`src/rtl/slu_pkg.sv`:
```
// -----------------------------------------------------------------------------
// slu_pkg
// Shared definitions for the small logic unit pipeline: the op-code width and
// the eight operation codes carried on in_op.
// -----------------------------------------------------------------------------
package slu_pkg;

    localparam int OP_W = 3;

    typedef enum logic [OP_W-1:0] {
        OP_PASS = 3'd0,   // res = a
        OP_NOT  = 3'd1,   // res = ~a
        OP_XOR  = 3'd2,   // res = a ^ b
        OP_ADD  = 3'd3,   // {carry,res} = a + b
        OP_AND  = 3'd4,   // res = a & b
        OP_OR   = 3'd5,   // res = a | b
        OP_ACC  = 3'd6,   // {carry,res} = acc + a, acc <= res
        OP_CLR  = 3'd7    // res = ACC_INIT, acc <= ACC_INIT
    } op_e;

endpackage : slu_pkg

```
`src/rtl/slu_op_core.sv`:
```
// -----------------------------------------------------------------------------
// slu_op_core
// Purely combinational operation core. Computes the result and carry for one
// request from its operands and the current accumulator value, and tells the
// pipeline whether (and to what) the accumulator must be updated.
//
// Ports:
//   op       in   op_e   operation select
//   a, b     in   OW     operands (b ignored by PASS/NOT/ACC/CLR)
//   acc      in   OW     current accumulator value
//   res      out  OW     operation result
//   carry    out  1      carry-out of ADD/ACC, 0 otherwise
//   acc_next out  OW     accumulator value to store when acc_we is set
//   acc_we   out  1      accumulator write enable (ACC and CLR only)
// -----------------------------------------------------------------------------
module slu_op_core
    import slu_pkg::*;
#(
    parameter int            OW       = 8,
    parameter logic [OW-1:0] ACC_INIT = '0
) (
    input  op_e           op,
    input  logic [OW-1:0] a,
    input  logic [OW-1:0] b,
    input  logic [OW-1:0] acc,
    output logic [OW-1:0] res,
    output logic          carry,
    output logic [OW-1:0] acc_next,
    output logic          acc_we
);

    logic [OW:0] sum;

    always_comb begin
        // NOTE: every output gets a default before the case so no path leaves
        // a variable unassigned, which would otherwise infer a latch.
        sum      = '0;
        res      = '0;
        carry    = 1'b0;
        acc_next = acc;
        acc_we   = 1'b0;
        unique case (op)
            OP_PASS: res = a;
            OP_NOT:  res = ~a;
            OP_XOR:  res = a ^ b;
            OP_ADD: begin
                sum          = {1'b0, a} + {1'b0, b};
                {carry, res} = sum;
            end
            OP_AND:  res = a & b;
            OP_OR:   res = a | b;
            OP_ACC: begin
                sum          = {1'b0, acc} + {1'b0, a};
                {carry, res} = sum;
                acc_next     = sum[OW-1:0];
                acc_we       = 1'b1;
            end
            OP_CLR: begin
                res      = ACC_INIT;
                acc_next = ACC_INIT;
                acc_we   = 1'b1;
            end
            default: ;
        endcase
    end

endmodule : slu_op_core

```
`src/rtl/small_logic_unit_pipe.sv`:
```
// -----------------------------------------------------------------------------
// small_logic_unit_pipe
// Two-stage registered logic/arithmetic unit with valid/ready on both sides.
// Stage 1 captures the op-core result at the accept edge (the accumulator is
// updated on that same edge so back-to-back ACC requests chain). Stage 2 holds
// the presented result and is stable while the consumer stalls.
//
// Ports:
//   clk        in   1    clock, rising edge
//   rst        in   1    synchronous reset, active-high
//   in_valid   in   1    producer has a request
//   in_ready   out  1    request accepted this cycle if in_valid
//   in_op      in   3    operation code (see slu_pkg)
//   in_a/in_b  in   OW   operands
//   out_valid  out  1    result available
//   out_ready  in   1    consumer takes result this cycle
//   out_res    out  OW   result
//   out_carry  out  1    carry of ADD/ACC, else 0
//   out_zero   out  1    out_res == 0
// -----------------------------------------------------------------------------
module small_logic_unit_pipe
    import slu_pkg::*;
#(
    parameter int            OW       = 8,
    parameter logic [OW-1:0] ACC_INIT = '0
) (
    input  logic            clk,
    input  logic            rst,
    input  logic            in_valid,
    output logic            in_ready,
    input  logic [OP_W-1:0] in_op,
    input  logic [OW-1:0]   in_a,
    input  logic [OW-1:0]   in_b,
    output logic            out_valid,
    input  logic            out_ready,
    output logic [OW-1:0]   out_res,
    output logic            out_carry,
    output logic            out_zero
);

    // Pipeline and accumulator state
    logic          s1_valid_q, s1_valid_d;
    logic [OW-1:0] s1_res_q,   s1_res_d;
    logic          s1_carry_q, s1_carry_d;
    logic          s2_valid_q, s2_valid_d;
    logic [OW-1:0] s2_res_q,   s2_res_d;
    logic          s2_carry_q, s2_carry_d;
    logic          s2_zero_q,  s2_zero_d;
    logic [OW-1:0] acc_q,      acc_d;

    // Op-core results
    logic [OW-1:0] core_res;
    logic          core_carry;
    logic [OW-1:0] core_acc_next;
    logic          core_acc_we;

    // Handshake
    logic s2_advance;
    logic s1_load;
    logic accept;

    slu_op_core #(
        .OW       (OW),
        .ACC_INIT (ACC_INIT)
    ) u_op_core (
        .op       (op_e'(in_op)),
        .a        (in_a),
        .b        (in_b),
        .acc      (acc_q),
        .res      (core_res),
        .carry    (core_carry),
        .acc_next (core_acc_next),
        .acc_we   (core_acc_we)
    );

    // Stage 2 can take new data when empty or being consumed; stage 1 can
    // take a request when empty or when it is moving into stage 2. in_ready
    // is therefore combinational from out_ready by design.
    assign s2_advance = !s2_valid_q || out_ready;
    assign s1_load    = !s1_valid_q || s2_advance;
    assign in_ready   = s1_load;
    assign accept     = in_valid && in_ready;

    always_comb begin
        s1_valid_d = s1_valid_q;
        s1_res_d   = s1_res_q;
        s1_carry_d = s1_carry_q;
        s2_valid_d = s2_valid_q;
        s2_res_d   = s2_res_q;
        s2_carry_d = s2_carry_q;
        s2_zero_d  = s2_zero_q;
        acc_d      = acc_q;

        if (s1_load) begin
            s1_valid_d = accept;
            if (accept) begin
                s1_res_d   = core_res;
                s1_carry_d = core_carry;
            end
        end

        // A refused request (in_ready=0) must leave the accumulator untouched.
        if (accept && core_acc_we) begin
            acc_d = core_acc_next;
        end

        // When stage 1 is empty the data outputs keep their last value; only
        // the valid flag drains.
        if (s2_advance) begin
            s2_valid_d = s1_valid_q;
            if (s1_valid_q) begin
                s2_res_d   = s1_res_q;
                s2_carry_d = s1_carry_q;
                s2_zero_d  = (s1_res_q == '0);
            end
        end
    end

    // NOTE: sequential state is written only with non-blocking assignments so
    // every register samples the pre-edge values of the others.
    always_ff @(posedge clk) begin
        if (rst) begin
            // NOTE: the stage-1 data registers are reset too even though their
            // valid flag already masks them; it keeps the output side fully
            // defined after reset at negligible cost for a two-entry pipeline.
            s1_valid_q <= 1'b0;
            s1_res_q   <= '0;
            s1_carry_q <= 1'b0;
            s2_valid_q <= 1'b0;
            s2_res_q   <= '0;
            s2_carry_q <= 1'b0;
            s2_zero_q  <= 1'b0;
            acc_q      <= ACC_INIT;
        end else begin
            s1_valid_q <= s1_valid_d;
            s1_res_q   <= s1_res_d;
            s1_carry_q <= s1_carry_d;
            s2_valid_q <= s2_valid_d;
            s2_res_q   <= s2_res_d;
            s2_carry_q <= s2_carry_d;
            s2_zero_q  <= s2_zero_d;
            acc_q      <= acc_d;
        end
    end

    assign out_valid = s2_valid_q;
    assign out_res   = s2_res_q;
    assign out_carry = s2_carry_q;
    assign out_zero  = s2_zero_q;

endmodule : small_logic_unit_pipe

```
`config.mk`:
```
export PLATFORM = ihp-sg13g2
export DESIGN_NAME = small_logic_unit_pipe
export DESIGN_NICKNAME = d
export VERILOG_FILES = /design/src/rtl/slu_pkg.sv /design/src/rtl/slu_op_core.sv /design/src/rtl/small_logic_unit_pipe.sv
export SDC_FILE = /design/constraint.sdc
export NUM_CORES = 1
export LEC_CHECK = 0
export BUFFER_PORTS_ARGS = -buffer_cell sg13g2_buf_2
export CAP_MARGIN = 20
export CORE_ASPECT_RATIO = 0.75
export CORE_MARGIN = 20
export CORE_UTILIZATION = 45
export DETAILED_ROUTE_END_ITERATION = 7
export PLACE_DENSITY_LB_ADDON = 0.15
export SLEW_MARGIN = 5
export SYNTH_ARGS = -nofsm -noshare
export SYNTH_HDL_FRONTEND = slang
export SYNTH_SLANG_ARGS = --single-unit
```
`constraint.sdc`:
```
create_clock -name clk -period 4.25 [get_ports clk]
set_input_delay 0.425 -clock clk [delete_from_list [all_inputs] [get_ports clk]]
set_output_delay 0.425 -clock clk [all_outputs]
set_load 0.02 [all_outputs]
```
`ihp-sg13g2_excerpts/config.mk`:
```
# From ihp-sg13g2/config.mk (excerpt)
# A value set with ?= is a default, which the design's own settings replace.
export DONT_USE_CELLS += \
sg13g2_lgcp_1 \
sg13g2_sighold \
sg13g2_slgcp_1 \
sg13g2_dfrbp_2
export CORE_MARGIN ?= 17.5
export PLACE_DENSITY ?= 0.65
export MIN_ROUTING_LAYER    ?= Metal2
export MAX_ROUTING_LAYER    ?= Metal5
```
`ihp-sg13g2_excerpts/tech.lef`:
```
# From ihp-sg13g2/lef/sg13g2_tech.lef (excerpt)
LAYER Metal2
  TYPE ROUTING ;
  DIRECTION VERTICAL ;
  PITCH 0.48 ;
  WIDTH 0.20 ;
END Metal2
LAYER Metal3
  TYPE ROUTING ;
  DIRECTION HORIZONTAL ;
  PITCH 0.42 ;
  WIDTH 0.20 ;
END Metal3
LAYER Metal4
  TYPE ROUTING ;
  DIRECTION VERTICAL ;
  PITCH 0.48 ;
  WIDTH 0.20 ;
END Metal4
LAYER Metal5
  TYPE ROUTING ;
  DIRECTION HORIZONTAL ;
  PITCH 0.42 ;
  WIDTH 0.20 ;
END Metal5
# From ihp-sg13g2/lef/sg13g2_stdcell.lef (excerpt)
SITE CoreSite
  CLASS CORE ;
  SIZE 0.48 BY 3.78 ;
END CoreSite
```
`ihp-sg13g2_excerpts/setRC.tcl`:
```
# From ihp-sg13g2/setRC.tcl (excerpt)
# kohm/um and pF/um, for estimates until the routed wires are extracted.
set_layer_rc -layer Metal2 -resistance 2.53519E-03 -capacitance 1.69121E-04
set_layer_rc -layer Metal3 -resistance 1.54329E-03 -capacitance 1.82832E-04
set_layer_rc -layer Metal4 -resistance 6.31424E-04 -capacitance 1.66454E-04
set_layer_rc -layer Metal5 -resistance 6.84051E-04 -capacitance 8.57431E-05
set_wire_rc -signal -resistance 2.07259E-03 -capacitance 1.73072E-04
set_wire_rc -clock -resistance 2.48603E-03 -capacitance 1.44812E-04
```
`ihp-sg13g2_excerpts/cells.lib`:
```
/* Parts of the Liberty data used for synthesis and timing (excerpt, values as in the source).
   Cells: for some kinds of gate, the type with the most total area after synthesis of the first
   run. Some cells of the worst setup path after synthesis of the first run are included. Some of
   that path's arcs have their delay table, with only the index points near the path's slews and
   loads. Of an arc's conditions, only those that set its delay on the path are kept. Other cells,
   attributes and tables are omitted. */
/* ihp-sg13g2/lib/sg13g2_stdcell_typ_1p20V_25C.lib */
library (sg13g2_stdcell_typ_1p20V_25C) {
  delay_model : table_lookup;
  capacitive_load_unit (1,pf);
  leakage_power_unit : "1pW";
  time_unit : "1ns";
  voltage_unit : "1V";
  nom_temperature : 25;
  nom_voltage : 1.2;
  operating_conditions (sg13g2_stdcell_typ_1p20V_25C) {
    process : 1;
    temperature : 25;
    voltage : 1.2;
  }
  lu_table_template (TIMING_DELAY_7x7ds1) {
    variable_1 : input_net_transition;
    variable_2 : total_output_net_capacitance;
  }
  cell (sg13g2_a21o_1) {
    area : 12.7008;
    pin (X) {
      direction : "output";
      function : "((A1*A2)+B1)";
      timing () {
        related_pin : "A1";
        timing_sense : positive_unate;
        timing_type : combinational;
        when : "!B1";
        cell_rise (TIMING_DELAY_7x7ds1) {
          index_1 ("0.174, 0.3294");
          index_2 ("0.001, 0.0234");
          values ( \
            "0.142067, 0.214006", \
            "0.179515, 0.252822" \
          );
        }
      }
    }
    pin (A1) {
      direction : "input";
      capacitance : 0.00271758;
      rise_capacitance : 0.00270998;
      fall_capacitance : 0.00272519;
    }
    pin (A2) {
      direction : "input";
      capacitance : 0.00280734;
      rise_capacitance : 0.00285139;
      fall_capacitance : 0.00276328;
    }
    pin (B1) {
      direction : "input";
      capacitance : 0.00263163;
      rise_capacitance : 0.00269596;
      fall_capacitance : 0.00256731;
    }
  }
  cell (sg13g2_a21oi_1) {
    area : 9.072;
    cell_leakage_power : 114.477;
    pin (Y) {
      direction : "output";
      function : "!((A1*A2)+B1)";
      timing () {
        related_pin : "A1";
        timing_sense : negative_unate;
        timing_type : combinational;
        cell_rise (TIMING_DELAY_7x7ds1) {
          index_1 ("0.0186, 0.0966");
          index_2 ("0.001, 0.0234");
          values ( \
            "0.0469102, 0.178703", \
            "0.0726478, 0.211162" \
          );
        }
      }
    }
    pin (A1) {
      direction : "input";
      capacitance : 0.00301392;
      rise_capacitance : 0.00298592;
      fall_capacitance : 0.00304192;
    }
    pin (A2) {
      direction : "input";
      capacitance : 0.00304949;
      rise_capacitance : 0.00309582;
      fall_capacitance : 0.00300316;
    }
    pin (B1) {
      direction : "input";
      capacitance : 0.00287829;
      rise_capacitance : 0.0029488;
      fall_capacitance : 0.00280779;
    }
  }
  cell (sg13g2_buf_8) {
    area : 23.5872;
    pin (X) {
      direction : "output";
      function : "A";
      timing () {
        related_pin : "A";
        timing_sense : positive_unate;
        timing_type : combinational;
        cell_rise (TIMING_DELAY_7x7ds1) {
          index_1 ("0.0186, 0.0966");
          index_2 ("0.001, 0.1872");
          values ( \
            "0.0558704, 0.128711", \
            "0.0936785, 0.167695" \
          );
        }
      }
    }
    pin (A) {
      direction : "input";
      capacitance : 0.00856578;
      rise_capacitance : 0.00870885;
      fall_capacitance : 0.00842272;
    }
  }
  cell (sg13g2_dfrbpq_1) {
    area : 48.9888;
    cell_leakage_power : 510.516;
    pin (Q) {
      direction : "output";
      function : "IQ";
    }
    pin (CLK) {
      direction : "input";
      capacitance : 0.00276968;
      rise_capacitance : 0.00296935;
      fall_capacitance : 0.00253673;
    }
    pin (D) {
      direction : "input";
      capacitance : 0.00141962;
      rise_capacitance : 0.00140953;
      fall_capacitance : 0.00142972;
    }
    pin (RESET_B) {
      direction : "input";
      capacitance : 0.00508666;
      rise_capacitance : 0.00509659;
      fall_capacitance : 0.00507838;
    }
    ff (IQ,IQN) {
      clear : "RESET_B'";
      clocked_on : "CLK";
      next_state : "D";
    }
  }
  cell (sg13g2_mux2_1) {
    area : 18.144;
    pin (X) {
      direction : "output";
      function : "(!S*A0)+(S*A1)";
      timing () {
        related_pin : "S";
        timing_sense : negative_unate;
        timing_type : combinational;
        when : "(A0 * !A1)";
        cell_fall (TIMING_DELAY_7x7ds1) {
          index_1 ("0.0966, 0.174, 0.3294");
          index_2 ("0.001, 0.0234");
          values ( \
            "0.171992, 0.237997", \
            "0.193266, 0.259153", \
            "0.223782, 0.289763" \
          );
        }
      }
    }
    pin (A0) {
      direction : "input";
      capacitance : 0.00278055;
      rise_capacitance : 0.00282301;
      fall_capacitance : 0.00273808;
    }
    pin (A1) {
      direction : "input";
      capacitance : 0.00288461;
      rise_capacitance : 0.0029269;
      fall_capacitance : 0.00284232;
    }
    pin (S) {
      direction : "input";
      capacitance : 0.00505031;
      rise_capacitance : 0.00509659;
      fall_capacitance : 0.00500403;
    }
  }
  cell (sg13g2_nand2_1) {
    area : 7.2576;
    cell_leakage_power : 81.2456;
    pin (Y) {
      direction : "output";
      function : "!(A*B)";
    }
    pin (A) {
      direction : "input";
      capacitance : 0.00288593;
      rise_capacitance : 0.00292764;
      fall_capacitance : 0.00284422;
    }
    pin (B) {
      direction : "input";
      capacitance : 0.00297812;
      rise_capacitance : 0.00309603;
      fall_capacitance : 0.0028602;
    }
  }
  cell (sg13g2_nand2_2) {
    area : 10.8864;
    pin (Y) {
      direction : "output";
      function : "!(A*B)";
      timing () {
        related_pin : "B";
        timing_sense : negative_unate;
        timing_type : combinational;
        cell_fall (TIMING_DELAY_7x7ds1) {
          index_1 ("0.0186, 0.0966");
          index_2 ("0.001, 0.0468");
          values ( \
            "0.0335398, 0.133185", \
            "0.0573555, 0.170153" \
          );
        }
      }
    }
    pin (A) {
      direction : "input";
      capacitance : 0.00559162;
      rise_capacitance : 0.00568422;
      fall_capacitance : 0.00549903;
    }
    pin (B) {
      direction : "input";
      capacitance : 0.00571313;
      rise_capacitance : 0.00595231;
      fall_capacitance : 0.00547395;
    }
  }
  cell (sg13g2_nor4_1) {
    area : 10.8864;
    pin (Y) {
      direction : "output";
      function : "!(A+B+C+D)";
      timing () {
        related_pin : "A";
        timing_sense : negative_unate;
        timing_type : combinational;
        cell_rise (TIMING_DELAY_7x7ds1) {
          index_1 ("0.0186, 0.0966");
          index_2 ("0.001, 0.0234, 0.039");
          values ( \
            "0.11587, 0.382602, 0.56597", \
            "0.141161, 0.408673, 0.592505" \
          );
        }
      }
    }
    pin (A) {
      direction : "input";
      capacitance : 0.00298675;
      rise_capacitance : 0.0029524;
      fall_capacitance : 0.00302109;
    }
    pin (B) {
      direction : "input";
      capacitance : 0.003003;
      rise_capacitance : 0.00299387;
      fall_capacitance : 0.00301212;
    }
    pin (C) {
      direction : "input";
      capacitance : 0.00297233;
      rise_capacitance : 0.00298617;
      fall_capacitance : 0.00295848;
    }
    pin (D) {
      direction : "input";
      capacitance : 0.00283259;
      rise_capacitance : 0.00292446;
      fall_capacitance : 0.00274073;
    }
  }
  cell (sg13g2_o21ai_1) {
    area : 9.072;
    pin (Y) {
      direction : "output";
      function : "!((A1+A2)*B1)";
      timing () {
        related_pin : "A2";
        timing_sense : negative_unate;
        timing_type : combinational;
        cell_rise (TIMING_DELAY_7x7ds1) {
          index_1 ("0.0186, 0.0966, 0.174");
          index_2 ("0.001, 0.0234");
          values ( \
            "0.0584838, 0.216364", \
            "0.0878974, 0.251992", \
            "0.108542, 0.286795" \
          );
        }
      }
    }
    pin (A1) {
      direction : "input";
      capacitance : 0.00337155;
      rise_capacitance : 0.00346418;
      fall_capacitance : 0.00327892;
    }
    pin (A2) {
      direction : "input";
      capacitance : 0.0033406;
      rise_capacitance : 0.00352754;
      fall_capacitance : 0.00315366;
    }
    pin (B1) {
      direction : "input";
      capacitance : 0.00320963;
      rise_capacitance : 0.00329962;
      fall_capacitance : 0.00311964;
    }
  }
}
```
======== Use of the excerpt's cells after synthesis of the first run ========
cells by type
  cell                           count  area (sq um)
  dfrbpq_1                       29     1,420.7
  nand2_1                        56     406.4
  a21oi_1                        44     399.2
  o21ai_1                        40     362.9
  mux2_1                         5      90.7
  nor4_1                         7      76.2
  a21o_1                         3      38.1
  buf_8                          1      23.6
  nand2_2                        1      10.9
  types not in the excerpt (24)  193    1,872.2
  all cells                      379    4,700.8

======== Slew, load and delay along the worst setup path after synthesis of the first run ========
OpenSTA, ideal clock, no wires.
start of the path
  kind .................................... input port to flip-flop
  input arrival ........................... 0.4250 ns
arc by arc
  cell      timing arc  edges         input transition (ns)  fanout  load capacitance (pF)  cell delay (ns)
  buf_8     A -> X      rise -> rise  0.0000                 10      0.0359                 0.0604
  nand2_2   B -> Y      rise -> fall  0.0304                 3       0.0119                 0.0613
  o21ai_1   A2 -> Y     fall -> rise  0.0552                 6       0.0170                 0.1869
  a21o_1    A1 -> X     rise -> rise  0.2019                 5       0.0149                 0.1936
  a221oi_1  A2 -> Y     rise -> fall  0.0768                 1       0.0030                 0.0893
  nor4_1    A -> Y      fall -> rise  0.0711                 2       0.0102                 0.2426
  mux2_1    S -> X      rise -> fall  0.2310                 1       0.0030                 0.2105
  a21oi_1   A1 -> Y     fall -> rise  0.0359                 1       0.0014                 0.0550
at the end point
  arrival ................................. 1.5247 ns
  required time ........................... 4.1238 ns
  slack ................................... 2.5992 ns

==> metrics.cfg, run 1 <==
[cells_and_area]
area_growth_pct=12.5
nFillCells=636
final_nets=473
n_antenna_cell=0
drive_above_1_share_pct=10.4
final_cell_count_no_fill=451
finish.instance_area_mm2=0.00529

[yosys]
yosysSeqAreaShare_pct=30.2
yosysMostFrequentCell=nand2_1
synth_warnings=1
ys.flop_type=dfrbpq_1
ys_ff_latch=29
synth_top_area_cell=dfrbpq_1
synth_common_cells=56 x nand2_1, 44 x a21oi_1, 40 x o21ai_1
synth_cells=379
syn_avg_cell_area_um2=12.4
synthesis.area_mm2=0.00470
synthTopCellsByArea=dfrbpq_1 30%, nand2_1 8.6%, a21oi_1 8.5%
ys_types=33
synth_top_area_share_pct=30.2

[route]
dr.pass1.iters=4
num_vias=2655
first_iter_violations=156
routed_via_density=5.89
wl_per_cell_um=21.6
detail-route-antenna-nets=0
drc=0
routed_wirelength_um=9730

[placed_design]
placedCellCount=439
post_dp_cell_area_mm2=0.00514
hpwl_um=8000
portBuffers=34
routabilityCongestion=0.478

[sta]
fin_crit_ns=1.70
finalSetupViolCount=0
layout_worst_path_cycle_share_pct=39.9
skew_ns=0.00525
whs_ns=0.298
rsz0062_at_grt=no
tns_ns=0
hold_viol_final=0
maxSlewViolCount=0
tightestPinTransition_ns=0.387
slew_headroom_pct=84.6
timing.fmax_mhz=589
drv_fanout=0

[floorplan]
core_mm2=0.00978
core.rowCount=22
tapCellCount=0
start_util_pct=48.1
die_area_mm2=0.0203
pin_count=35
die_h_um=129
fp.dieW_um=158

[grt]
grt_pass1_wl_um=16300
track_usage_pct=6.90
grt_pass1_vias=2676
grt_antenna_before_repair=0
overflow=0
grt_max_degree=9

[clocking]
cts.path.max_buffers=2
clk_latency_ns=0.21
htree_num_levels=3
cts_buffers=9
cts_resized=0
post_cts_hold_buffer_count=0
postCtsSetupBuffers=0
cts_tree=built
cts_sinks=29
cts.clk_slew.worst_paths_ns=0.03
cts.root.buffer_cell=buf_4

[setup_path]
cpPeakStageDelay_ns=0.30
startpoint_type=primary input
reg2reg_slack_ns=2.58
crit_chain=buf_2 > nand2_2 > o21ai_1 > a21o_1 > a221oi_1 > nor4_1 > mux2_1 > a21oi_1
cp_max_fo=6
end_kind=register
crit_slowest_cell=nor4_1
cp.required_ns=4.34
crit_arrival_ns=1.79
critPathKind=in2reg

[pwr]
power.leakage_nw=286
ir_worst_vdd_mv=6.01
powerDensity_mw_per_mm2=123

[worst_hold_path]
min_path_type=reg2reg

[job]
max_cap_violations=0

[outcome]
outcome=completed

## cells by family after synthesis
logic type	synth area share, %
simple gates	30.1
compound gates	22.7
buf+inv	8.14
flops	30.2
xor+xnor	6.79
mux	1.93
other cells	0.154
## worst max-delay path, delay by kind of cell
kind / cells / cell delay (ns)
buffers and inverters: 1 / 0.07
AND/OR/NAND/NOR: 2 / 0.37
AO/OA/AOI/OAI: 4 / 0.69
multiplexers: 1 / 0.23
## area by class of cell
type	count	area [µm²]	area share [%]
clock buffers	9	131	2.47
clock inverters	3	16.3	0.309
inverters	24	131	2.47
multi-input cells	298	2890	54.6
flip-flops and latches	29	1420	26.9
tie cells	29	210	3.98
repair buffers	59	490	9.26
## worst paths after layout
check,cells after the start,start,end
worst max-delay path,8,in_a[0],acc_q[6]
worst min-delay path,2,out_res[3],out_res[3]
worst max register to register,7,acc_q[1],acc_q[6]
worst min register to register,2,out_res[3],out_res[3]
## sequential cells by signal (all words and copies together), names as in the netlist
register,cells
acc_q,8
s1_valid_q,1
out_zero,1
s1_carry_q,1
out_carry,1
out_valid,1
out_res,8
s1_res_q,8
## metrics by stage
stage | worst slack (ns) | utilization [%] | power, mW
after floorplan | 2.60 | - | 0.476
after detailed placement | 2.36 | 52.6 | 0.507
final | 2.55 | 54.1 | 0.650
after global routing | 2.47 | 54.1 | 0.682
after CTS | 2.57 | 54.1 | 0.652
after global placement | 2.39 | 52.6 | 0.505
## report_power, final
part,switching [mW],total [mW],internal (mW)
registers,0.00600,0.389,0.383
logic,0.0710,0.115,0.0439
clock network,0.0660,0.146,0.0793
total,0.143,0.650,0.507
## per-layer routing
| metal | wire length (µm) | vias up | GRT usage [%] | share of wire, % |
|---|---|---|---|---|
| Metal5 | 0 | - | 0 | 0 |
| Metal1 | - | 1443 | - | - |
| Metal2 | 4890 | 1161 | 16.4 | 50 |
| Metal4 | 258 | 0 | 0 | 2.7 |
| Metal3 | 4590 | 51 | 11.7 | 47 |
## placed cells by master, fill, tap and decap left out, drive strengths merged
cell | Yosys | layout
nand3b | 7 | 7
nor4 | 7 | 7
nand2 | 57 | 57
a21oi | 44 | 44
a21o | 4 | 4
and2 | 10 | 10
a221oi | 12 | 12
nand4 | 4 | 4
buf | 27 | 68
or4 | 1 | 1
tiehi | 1 | 29
or2 | 5 | 5
nand3 | 16 | 16
nor2 | 32 | 32
and3 | 1 | 1
xnor2 | 12 | 12
and4 | 3 | 3
a22oi | 7 | 7
nand2b | 8 | 8
dfrbpq | 29 | 29
nor2b | 2 | 2
inv | 24 | 27
or3 | 2 | 2
o21ai | 40 | 40
mux2 | 5 | 5
nor3 | 9 | 9
xor2 | 10 | 10
No activity file was read; power rests on OpenSTA's default activity.
==> run 2: changes to the inputs <==
==> constraint.sdc (replaced) <==
create_clock -name clk -period 1.5 [get_ports clk]
set_input_delay 0.15 -clock clk [delete_from_list [all_inputs] [get_ports clk]]
set_output_delay 0.15 -clock clk [all_outputs]
set_load 0.02 [all_outputs]
==> run 2 against run 1 <==
  * Wire length rose by 9.6%
  * Register-to-register slack got worse by 2.5 ns
  * Combinational power rose to 3.0 times the previous value
  * Clock skew barely moved
  * Design area rose by 4.9%
  * Sequential power rose to 2.8 times the previous value
  * Total power rose to 2.9 times the previous value
  * Critical path type is now reg2reg
==> metrics.cfg, run 2 (synthesis gave the netlist of run 1 again) <==
[sta]
finalSetupViolCount=0  ; unchanged
layout_worst_path_cycle_share_pct=95.0
drv_fanout=0  ; unchanged
fin_crit_ns=1.42
timing.fmax_mhz=702
tightestPinTransition_ns=0.371  ; -0.0154 ns
maxSlewViolCount=0  ; unchanged
slew_headroom_pct=85.2  ; +0.61 points
hold_viol_final=0  ; unchanged
rsz0062_at_grt=yes
skew_ns=0.00545  ; +0.000208 ns

[route]
wl_per_cell_um=22.4  ; +3.8%
detail-route-antenna-nets=0  ; unchanged
drc=0  ; unchanged
dr.pass1.iters=5  ; +1
routed_via_density=5.95  ; +0.99%
num_vias=2830  ; +6.6%
first_iter_violations=177  ; +13%
routed_wirelength_um=10700  ; +9.6%

[floorplan]
die_area_mm2=0.0203  ; unchanged
tapCellCount=0  ; unchanged
start_util_pct=48.1  ; unchanged
core_mm2=0.00978  ; unchanged
pin_count=35  ; unchanged
core.rowCount=22  ; unchanged
fp.dieW_um=158  ; unchanged
die_h_um=129  ; unchanged

[cells_and_area]
final_cell_count_no_fill=476  ; +5.5%
final_nets=498  ; +5.3%
nFillCells=594  ; -6.6%
final_common_cell=nand2_1
finish.instance_area_mm2=0.00555  ; +4.9%
final_cell_mix=56 x nand2_1, 42 x a21oi_1, 42 x buf_1
drive_above_1_share_pct=13.0  ; +2.6 points
n_antenna_cell=0  ; unchanged
fin_util_pct=56.7  ; +2.6 points
area_growth_pct=18.0

[grt]
grt_pass1_vias=2804  ; +4.8%
grt_max_degree=9  ; unchanged
grt_antenna_before_repair=0  ; unchanged
track_usage_pct=7.24  ; +0.35 points
grt_pass1_wl_um=16900  ; +4.2%
overflow=0  ; unchanged

[pwr]
powerDensity_mw_per_mm2=337  ; +170%
power.leakage_nw=280  ; -2.1%
ir_worst_vdd_mv=5.08  ; -15%

[setup_path]
crit_family=compound AO/OA/AOI/OAI gates
end_kind=register
cpPeakStageDelay_ns=0.20  ; -0.10 ns
critPathBufInv=2  ; +1
crit_chain=nor2_2 > o21ai_1 > a21o_2 > buf_1 > a21oi_2 > o21ai_1 > mux2_1 > buf_1 > a21oi_2
worstReg2RegStart=acc_q[1]
crit_cells=9  ; +1
startpoint=acc_q[1]
cp.required_ns=1.60  ; -2.74 ns
endpoint=acc_q[5]
startpoint_type=register
cp_max_fo=4  ; -2
crit_arrival_ns=1.52  ; -0.27 ns
crit_slowest_cell=dfrbpq_2
reg2reg_slack_ns=0.08  ; -2.50 ns
critPathKind=reg2reg
r2r_cells=9  ; +2
r2r_end=acc_q[5]

[clocking]
cts.clk_slew.worst_paths_ns=0.04  ; about the same
cts.root.buffer_cell=buf_4
cts_tree=built
clk_latency_ns=0.22  ; about the same
htree_num_levels=3  ; unchanged
post_cts_hold_buffer_count=0  ; unchanged
cts_sinks=29  ; unchanged
cts_buffers=9  ; unchanged
cts.path.max_buffers=2  ; unchanged

[placed_design]
routabilityCongestion=0.476  ; -0.40%
placedCellCount=460  ; +4.8%
portBuffers=34  ; unchanged
post_dp_cell_area_mm2=0.00532  ; +3.4%
hpwl_um=8490  ; +6.1%

[outcome]
outcome=completed

[job]
max_cap_violations=0  ; unchanged

[worst_hold_path]
min_path_type=in2reg

## run 2: cell types whose count changed in the layout (fill, tap and decap cells not counted), sizes merged
cell  previous run  this run
buf             68        93
## run 2: area by class of cell
| type | count | area, µm² | share of cell area, % |
|---|---|---|---|
| flip-flops and latches | 29 | 1420 | 25.7 |
| tie cells | 29 | 210 | 3.79 |
| repair buffers | 84 | 700 | 12.6 |
| clock inverters | 3 | 16.3 | 0.294 |
| clock buffers | 9 | 131 | 2.36 |
| inverters | 24 | 131 | 2.36 |
| multi-input cells | 298 | 2930 | 52.9 |
## run 2: routing by layer
layer   track usage, %  wire length [µm]  vias to the layer above
Metal1               -                 -                     1495
Metal2            17.5              5540                     1257
Metal3            12.1              4780                       78
Metal4               0               340                        0
Metal5               0                 0                        -
## run 2: power by group
part | switching, mW | total, mW | internal, mW
Sequential | 0.0162 | 1.10 | 1.09
Combinational | 0.214 | 0.350 | 0.136
Clock | 0.192 | 0.417 | 0.225
## run 2: worst min path at each step
stage	end	cells past startpoint	start	slack [ns]
6_report	acc_q[5]	2	rst	0.1
5_1_grt	acc_q[5]	2	rst	0.09
4_1_cts	acc_q[5]	2	rst	0.08
3_5_place_dp	out_res[2]	2	out_res[2]	0.29
3_3_place_gp	out_res[2]	2	out_res[2]	0.29
2_1_floorplan	s1_valid_q	2	in_valid	0.25
## run 2: repair_timing
action / in CTS / in global routing
setup buffers: 0 / 4
endpoints found under the setup margin: 0 / 9
resized for setup: 0 / 10
## run 2: metrics by stage
| step | hold slack (ns) | setup WS, ns | total power [mW] | TNS [ns] |
|---|---|---|---|---|
| 4_1_cts | 0.0846 | 0.00251 | 1.87 | 0 |
| 6_report | 0.0998 | 0.0756 | 1.87 | 0 |
| 2_1_floorplan | 0.253 | 0.124 | 1.35 | 0 |
| 3_5_place_dp | 0.291 | 0.00493 | 1.45 | 0 |
| 3_3_place_gp | 0.289 | 0.0255 | 1.44 | 0 |
| 5_1_grt | 0.0871 | -0.0375 | 1.95 | -0.0950 |
## run 2: worst register-to-register path, delay by kind of cell (launching register included)
kind | cells | stage delay [ns]
flip-flops | 1 | 0.20
multiplexers | 1 | 0.20
AO/OA/AOI/OAI | 5 | 0.64
AND/OR/NAND/NOR | 1 | 0.05
buffers and inverters | 2 | 0.21
